`src/rtl/matrix_pkg.sv`:
```
// Shared definitions for the matrix multiply datapath and its streaming back end.
// Provides matrix dimension, element widths, flattened bus widths, index width and
// the streamer state encoding.
package matrix_pkg;

    localparam int unsigned N        = 10;
    localparam int unsigned A_ELEM_W = 8;
    localparam int unsigned R_ELEM_W = 16;

    localparam int unsigned MAT_A_W  = N * N * A_ELEM_W;
    localparam int unsigned MAT_R_W  = N * N * R_ELEM_W;

    localparam int unsigned IDX_W    = 4;

    typedef enum logic [1:0] {
        StIdle,
        StWait,
        StStream
    } state_e;

endpackage

```
`src/rtl/matrix_index_counter.sv`:
```
// Row/column index pair for walking an N x N matrix in row-major order.
// Ports:
//   clk     - system clock
//   reset   - synchronous active-high reset, clears both indices
//   clear   - synchronous clear to (0,0)
//   advance - step to the next element; (N-1,N-1) wraps to (0,0)
//   row     - current row index
//   col     - current column index
//   last    - high while the indices point at (N-1,N-1)
module matrix_index_counter
    import matrix_pkg::*;
#(
    parameter int unsigned N     = matrix_pkg::N,
    parameter int unsigned IDX_W = matrix_pkg::IDX_W
) (
    input  logic             clk,
    input  logic             reset,
    input  logic             clear,
    input  logic             advance,
    output logic [IDX_W-1:0] row,
    output logic [IDX_W-1:0] col,
    output logic             last
);

    localparam logic [IDX_W-1:0] MaxIdx = IDX_W'(N - 1);

    logic [IDX_W-1:0] row_q;
    logic [IDX_W-1:0] col_q;

    assign row  = row_q;
    assign col  = col_q;
    assign last = (row_q == MaxIdx) && (col_q == MaxIdx);

    always_ff @(posedge clk) begin
        if (reset || clear) begin
            row_q <= '0;
            col_q <= '0;
        end else if (advance) begin
            if (col_q != MaxIdx) begin
                col_q <= col_q + IDX_W'(1);
            end else begin
                col_q <= '0;
                // Never run past the final row; the walk restarts at (0,0).
                row_q <= last ? '0 : row_q + IDX_W'(1);
            end
        end
    end

endmodule

```
`src/rtl/matrix_result_streamer.sv`:
```
// Captures the flattened N x N product after a settle delay and streams it out
// element by element in row-major order over a valid/ready handshake.
// Ports:
//   clk        - system clock
//   reset      - synchronous active-high reset, abandons any run in progress
//   start      - capture/stream request, honoured only when idle
//   result_in  - flattened product, element (i,j) at [(i*N+j)*ELEM_W +: ELEM_W]
//   busy       - high while waiting or streaming
//   out_valid  - element on out_data is valid
//   out_ready  - consumer accepts the element when high with out_valid
//   out_data   - current element
//   out_row    - row index of out_data
//   out_col    - column index of out_data
//   out_last   - high with element (N-1,N-1)
//   done       - one-cycle pulse after the final handshake
module matrix_result_streamer
    import matrix_pkg::*;
#(
    parameter int unsigned N           = matrix_pkg::N,
    parameter int unsigned ELEM_W      = matrix_pkg::R_ELEM_W,
    parameter int unsigned WAIT_CYCLES = 4
) (
    input  logic                  clk,
    input  logic                  reset,
    input  logic                  start,
    input  logic [N*N*ELEM_W-1:0] result_in,
    output logic                  busy,
    output logic                  out_valid,
    input  logic                  out_ready,
    output logic [ELEM_W-1:0]     out_data,
    output logic [IDX_W-1:0]      out_row,
    output logic [IDX_W-1:0]      out_col,
    output logic                  out_last,
    output logic                  done
);

    localparam int unsigned BitIdxW = $clog2(N * N * ELEM_W);

    state_e                state_q;
    logic [7:0]            wait_cnt_q;
    logic [N*N*ELEM_W-1:0] shadow_q;
    logic                  done_q;

    logic [IDX_W-1:0]      row;
    logic [IDX_W-1:0]      col;
    logic                  idx_last;
    logic                  idx_clear;
    logic                  idx_advance;
    logic [BitIdxW-1:0]    elem_base;

    // Capture edge also rewinds the indices to (0,0).
    assign idx_clear   = (state_q == StWait) && (wait_cnt_q == 8'd0);
    assign idx_advance = (state_q == StStream) && out_ready;

    matrix_index_counter #(
        .N     (N),
        .IDX_W (IDX_W)
    ) u_index (
        .clk     (clk),
        .reset   (reset),
        .clear   (idx_clear),
        .advance (idx_advance),
        .row     (row),
        .col     (col),
        .last    (idx_last)
    );

    always_ff @(posedge clk) begin
        if (reset) begin
            state_q    <= StIdle;
            wait_cnt_q <= '0;
            shadow_q   <= '0;
            done_q     <= 1'b0;
        end else begin
            done_q <= 1'b0;
            unique case (state_q)
                StIdle: begin
                    if (start) begin
                        state_q    <= StWait;
                        wait_cnt_q <= 8'(WAIT_CYCLES);
                    end
                end
                StWait: begin
                    if (wait_cnt_q != 8'd0) begin
                        wait_cnt_q <= wait_cnt_q - 8'd1;
                    end else begin
                        shadow_q <= result_in;
                        state_q  <= StStream;
                    end
                end
                StStream: begin
                    if (out_ready && idx_last) begin
                        state_q <= StIdle;
                        done_q  <= 1'b1;
                    end
                end
                default: state_q <= StIdle;
            endcase
        end
    end

    always_comb begin
        elem_base = BitIdxW'((N * 32'(row) + 32'(col)) * ELEM_W);
    end

    assign busy      = (state_q != StIdle);
    assign out_valid = (state_q == StStream);
    assign out_data  = out_valid ? shadow_q[elem_base +: ELEM_W] : '0;
    assign out_row   = row;
    assign out_col   = col;
    assign out_last  = out_valid && idx_last;
    assign done      = done_q;

endmodule

```
`config.mk`:
```
export PLATFORM = asap7
export DESIGN_NAME = matrix_result_streamer
export DESIGN_NICKNAME = d
export VERILOG_FILES = /design/src/rtl/matrix_pkg.sv /design/src/rtl/matrix_index_counter.sv /design/src/rtl/matrix_result_streamer.sv
export SDC_FILE = /design/constraint.sdc
export NUM_CORES = 2
export LEC_CHECK = 0
export BUFFER_PORTS_ARGS = -buffer_cell BUFx3_ASAP7_75t_R
export CAP_MARGIN = 20
export CELL_PAD_IN_SITES_DETAIL_PLACEMENT = 0
export CELL_PAD_IN_SITES_GLOBAL_PLACEMENT = 1
export CORE_ASPECT_RATIO = 2
export CORE_MARGIN = 1.2
export CORE_UTILIZATION = 45
export CORNER = BC
export DETAILED_ROUTE_END_ITERATION = 12
export PLACE_DENSITY_LB_ADDON = 0.1
export SYNTH_ARGS = -nofsm -noshare
export SYNTH_HDL_FRONTEND = slang
export SYNTH_HIERARCHICAL = 1
export SYNTH_MINIMUM_KEEP_SIZE = 0
export SYNTH_SLANG_ARGS = --single-unit
```
`constraint.sdc`:
```
# times in ps, capacitances in fF
create_clock -name clk -period 550 [get_ports clk]
set_input_delay 55 -clock clk [delete_from_list [all_inputs] [get_ports clk]]
set_output_delay 55 -clock clk [all_outputs]
set_load 0.5 [all_outputs]
```
Word-level counts from Yosys, hierarchy flattened. Cells that the tools add are included.

Register bits: 1619. Bits of input ports: 1604. Output and inout bits: 28. Logic and storage cells: 51.

Add/sub/neg operators: 4. Multiply operators: 1. Equal/unequal tests: 9. Shift-type cells: 1. Muxes and demuxes: 11. Bitwise logic cells: 3. Reductions and logical operators: 16.

Operator list (number): $shiftx 1600x12->16 (1); $mux 16 (1); $mux 8 (2); $pmux 8 s2 (1); $add 4x1->4 const B (2); $eq 4x4->1 const B (2); $logic_not 8->1 (1); $mux 4 (2); $reduce_bool 8->1 (1); $sub 8x1->8 const B (1); $add 7x4->7 (1); $mul 3x4->6 const A (1); $mux 2 (3); $pmux 2 s3 (1); $reduce_and 3->1 (2); $logic_and 1x1->1 (5); $ne 2x1->1 const B (2); $ne 2x2->1 const B (2); $ne 4x4->1 const B (1); $reduce_and 2->1 (2); $reduce_bool 2->1 (2); $not 1->1 (3); $eq 2x1->1 const B (1); $eq 2x2->1 const B (1); 4 further kinds (4).

Logic depth before layout (Yosys ltp).
Depth in word-level cells: 5. Gate-level depth with buffers: 15. Depth with buffers taken out: 12.

Modules after synthesis. The synthesis kept the hierarchy.

Modules (own cells, without submodules): matrix_result_streamer (times used 1, cells each 8532, area an instance 1124.249 um^2); matrix_index_counter (times used 1, cells each 54, area an instance 6.823 um^2).

Worst setup path before layout. OpenSTA, ideal clock, no wires.

Path type: reg2out. From: register u_index.row_q[0], in the netlist u_index/row[0]. To: output port out_data[12]. Data arrival time: 363.3 ps. Data required time: 495.0 ps. Path slack: 131.7 ps. Stages on the path, launching flop included: 15. Path buffers: 2. Path through: DFFHQNx1 > INVx1 > BUFx4f > AND2x2 > FAx1 > INVx1 > FAx1 > INVx1 > AO32x1 > AOI211x1 > NAND2x1 > BUFx2 > OR4x1 > AO32x1 > AO33x2.

Longest elaborated chain between the ends: 4.

Ends and longest elaborated chain: from (decl) (line matrix_index_counter.sv:27) `logic [IDX_W-1:0] row_q;`; from (signal assigned) (line matrix_index_counter.sv:44) `row_q <= last ? '0 : row_q + IDX_W'(1);`; $mul 3x4->6 (line matrix_result_streamer.sv:103) `elem_base = BitIdxW'((N * 32'(row) + 32'(col)) * ELEM_W);`; $add 7x4->7 (line matrix_result_streamer.sv:103); $shiftx 1600x12->16 (line matrix_result_streamer.sv:108) `assign out_data = out_valid ? shadow_q[elem_base +: ELEM_W] : '0;`; $mux 16 (line matrix_result_streamer.sv:108); to (decl) (line matrix_result_streamer.sv:30) `output logic [ELEM_W-1:0] out_data,`.

No other way between the ends.

Worst setup path in the final report.
From: register u_index.row_q[0], in the netlist u_index/row[0]. To: output port out_data[9].

The elaborated chain is that of the path after synthesis.

==> results.tsv <==
metric	value	unit
outcome	finished with violations	
violations	slew limit	
htree_levels	3	
antenna_left	0	
place_area	1250	um2
rsz0062_at_grt	no	
portBuffers	1631	
initial_core_util	0.452	
cts_sinks	1619	
max_freq	1840	MHz
path_max_fanout	55	
drive_gt1_frac	0.660	
startpoint_type	flip-flop	
cts_tree	built	
vias	111000	
drc	0	
pwr-share-clk	0.195	
grt_pass1_wl	61100	um
ys.flop_type	DFFHQNx1	
final_core_util	0.635	
clockBufferDepth	3	
crit_start	u_index/row[0]$_SDFFE_PP0P_	
arrival	488	ps
ios	1632	
die_w	37.9	um
power.sequential.fraction	0.392	
ys_warn_count	33	
cts_made_buffers	77	
first_iter_violations	3177	
insertion_delay	89	ps
final_net_count	15200	
die_h	73.3	um
rows	262	
pre_cts_slack	34.3	ps
switching_share	0.300	
drt-m2-wl	16600	um
wirelength	46500	um
drv_cap	0	
grt_max_degree	214	
async_flop_share	0	
path_clk_slew	19	ps
timing.rr.start	wait_cnt_q[0]$_SDFFE_PP0P_	
cp-end-kind	output port	
switchingPower	6.18	mW
clock_skew	13.5	ps
netlist_area	1130	um2
final.min_clock_period	543	ps
stdcell_area	1590	um2
grt_usage	0.185	
leakage	1110	nW
power_density	13000	nW/um2
cts-root-buf	BUFx16f	
report.final.setup_viol	0	
p_int	14.4	mW
fin_ws	7.36	ps
syn_area_per_cell	0.132	um2
cp.required	495	ps
placed_cells	10200	
m3_length	20400	um
hold_viol_final	0	
die_area	2770	um2
fin_cells	14300	
dr.pass1.iters	6	
grt_pass1_vias	85700	
relSlewSlack	-0.0355	
grt.overflow.total	0	
antenna_cells	0	
ys_seq_elements	1619	
slew_viol_final	34	
synthCells	8586	
areaGrowthSynthToFinish	40.5	%
syn-num-nets	10200	
p_comb_frac	0.413	
m4WireLength	8190	um
worstMarginPinSlew	331	ps
final.fill_count	13200	
hp-class	input pin to flip-flop	
worst-setup-path-type	flip-flop to output port	
hpwl	33500	um
gp_congestion	0.646	
vdd_drop_max	5620	uV
min_from	result_in[84]	
wire_per_inst	3.26	um
coreArea	2500	um2
post_drt_via_cell_ratio	7.76	
yosysUniqueCellTypes	41	
ys_seq_area_frac	0.417	
fin_crit_sh	0.987	
synth_stat cells, drive strengths merged (4+ instances only):
cell type / instances / area [um2]
AND2: 135 / 11.8
AND3: 12 / 1.05
AO21: 237 / 20.7
AO221: 21 / 3.06
AO32: 27 / 3.15
AO33: 46 / 6.71
AOI21: 24 / 2.80
AOI211: 68 / 11.9
BUF: 865 / 64.0
DFFHQN: 1619 / 472
INV: 502 / 22.1
NAND2: 1813 / 159
NOR2: 14 / 1.22
OA21: 88 / 8.98
OA211: 2186 / 255
OA22: 4 / 0.583
OA33: 12 / 1.75
OAI21: 74 / 8.63
OAI22: 13 / 1.90
OR2: 592 / 51.8
OR3: 154 / 13.5
OR4: 45 / 4.59
OR5: 10 / 1.17
XNOR2: 6 / 0.962
critical path: stages (launching register included):
cell	delay (ps)
DFFHQNx1	43
INVx1	15
AND2x4	17
FAx1	30
BUFx3	21
BUFx3	28
OA211x2	54
OR3x1	24
AO21x1	22
AO21x1	17
AO32x1	25
AO33x2	35
BUFx3	17
metrics by stage:
step	total power [mW]	TNS [ps]	hold slack (ps)
finish	20.6	0	5.83
global route	21.0	0	-0.744
CTS	20.0	-6.17	-50.6
detailed placement	15.3	0	45.6
global placement	15.3	0	45.4
floorplan	14.1	0	43.4
cells in the final DEF, fill, tap and decap left out, types with 3 or more instances in the layout:
cell type  instances
AOI211x1          68
OAI22x1           13
BUFx4f            23
OR3x1            152
BUFx12f           12
AO32x1            26
BUFx10             5
INVx3             12
AOI21x1           24
BUFx2           3864
OA22x2             4
DFFHQNx2           3
INVx2              3
NOR2x1            13
INVx6              6
OAI21x1           74
AND2x2           131
NAND2x1         1811
OA21x2            88
AND2x4             4
DFFHQNx1        1616
INVx1            492
AO21x1           237
OA33x2            12
OR2x2            592
OA211x2         2186
INVx5              4
AOI22x1            3
AND3x1            11
OR4x1             45
BUFx3           1779
OR5x1             10
BUFx16f            4
BUFx6f            83
AND5x1             3
AO33x2            46
XNOR2x2            6
BUFx24            88
BUFx12            13
AO221x1           21
cell type report:
class	instances	area (um2)	area share
well taps	656	19.1	0.0120
flip-flops and latches	1619	472	0.297
inverters	502	22.6	0.0142
clock inverters	19	1.95	0.00123
multi-input cells	5601	574	0.361
repair buffers	5756	457	0.287
clock buffers	118	42.8	0.0269
cells by family after synthesis:
kind of cell | count (synthesis) | synth area share
buffers and inverters | 1367 | 0.0761
adder cells (fa/ha/maj) | 3 | 0.000477
flip-flops | 1619 | 0.417
AO/OA/AOI/OAI | 2808 | 0.289
AND/OR/NAND/NOR | 2781 | 0.216
XOR/XNOR | 8 | 0.00113
worst paths after layout:
check / end / slack, ps / cells past startpoint
max: out_data[9] / 7 / 12
min: shadow_q[84]$_SDFFE_PP0P_ / 6 / 4
max reg2reg: shadow_q[663]$_SDFFE_PP0P_ / 81 / 8
min reg2reg: wait_cnt_q[6]$_SDFFE_PP0P_ / 46 / 2
power by group through the flow:
stage,logic [mW],clock network [mW],registers (mW)
CTS,7.95,4.02,8.07
global placement,7.09,0,8.24
finish,8.50,4.02,8.07
detailed placement,7.09,0,8.23
floorplan,5.98,0,8.09
global route,8.73,4.12,8.13
per-layer routing:
layer	GRT usage	part of all wire
M2	0.446	0.36
M3	0.331	0.44
M4	0.104	0.18
M5	0.0346	0.027
M6	0	0.00028
M7	0	0
repair_timing:
item	in CTS	in global routing
gates resized for setup	78	6
hold endpoints to repair	1615	897
gates cloned	14	0
pin swaps	26	5
endpoints found under the setup margin	16	15
setup buffers	25	0
hold buffers	2084	1774
sequential cells by signal, summed over array words and instances (netlist names):
name and cells:
u_index/col 4, shadow_q 1600, u_index/row 4, state_q 2, done 1, wait_cnt_q 8
No activity file was read; power rests on OpenSTA's default activity.
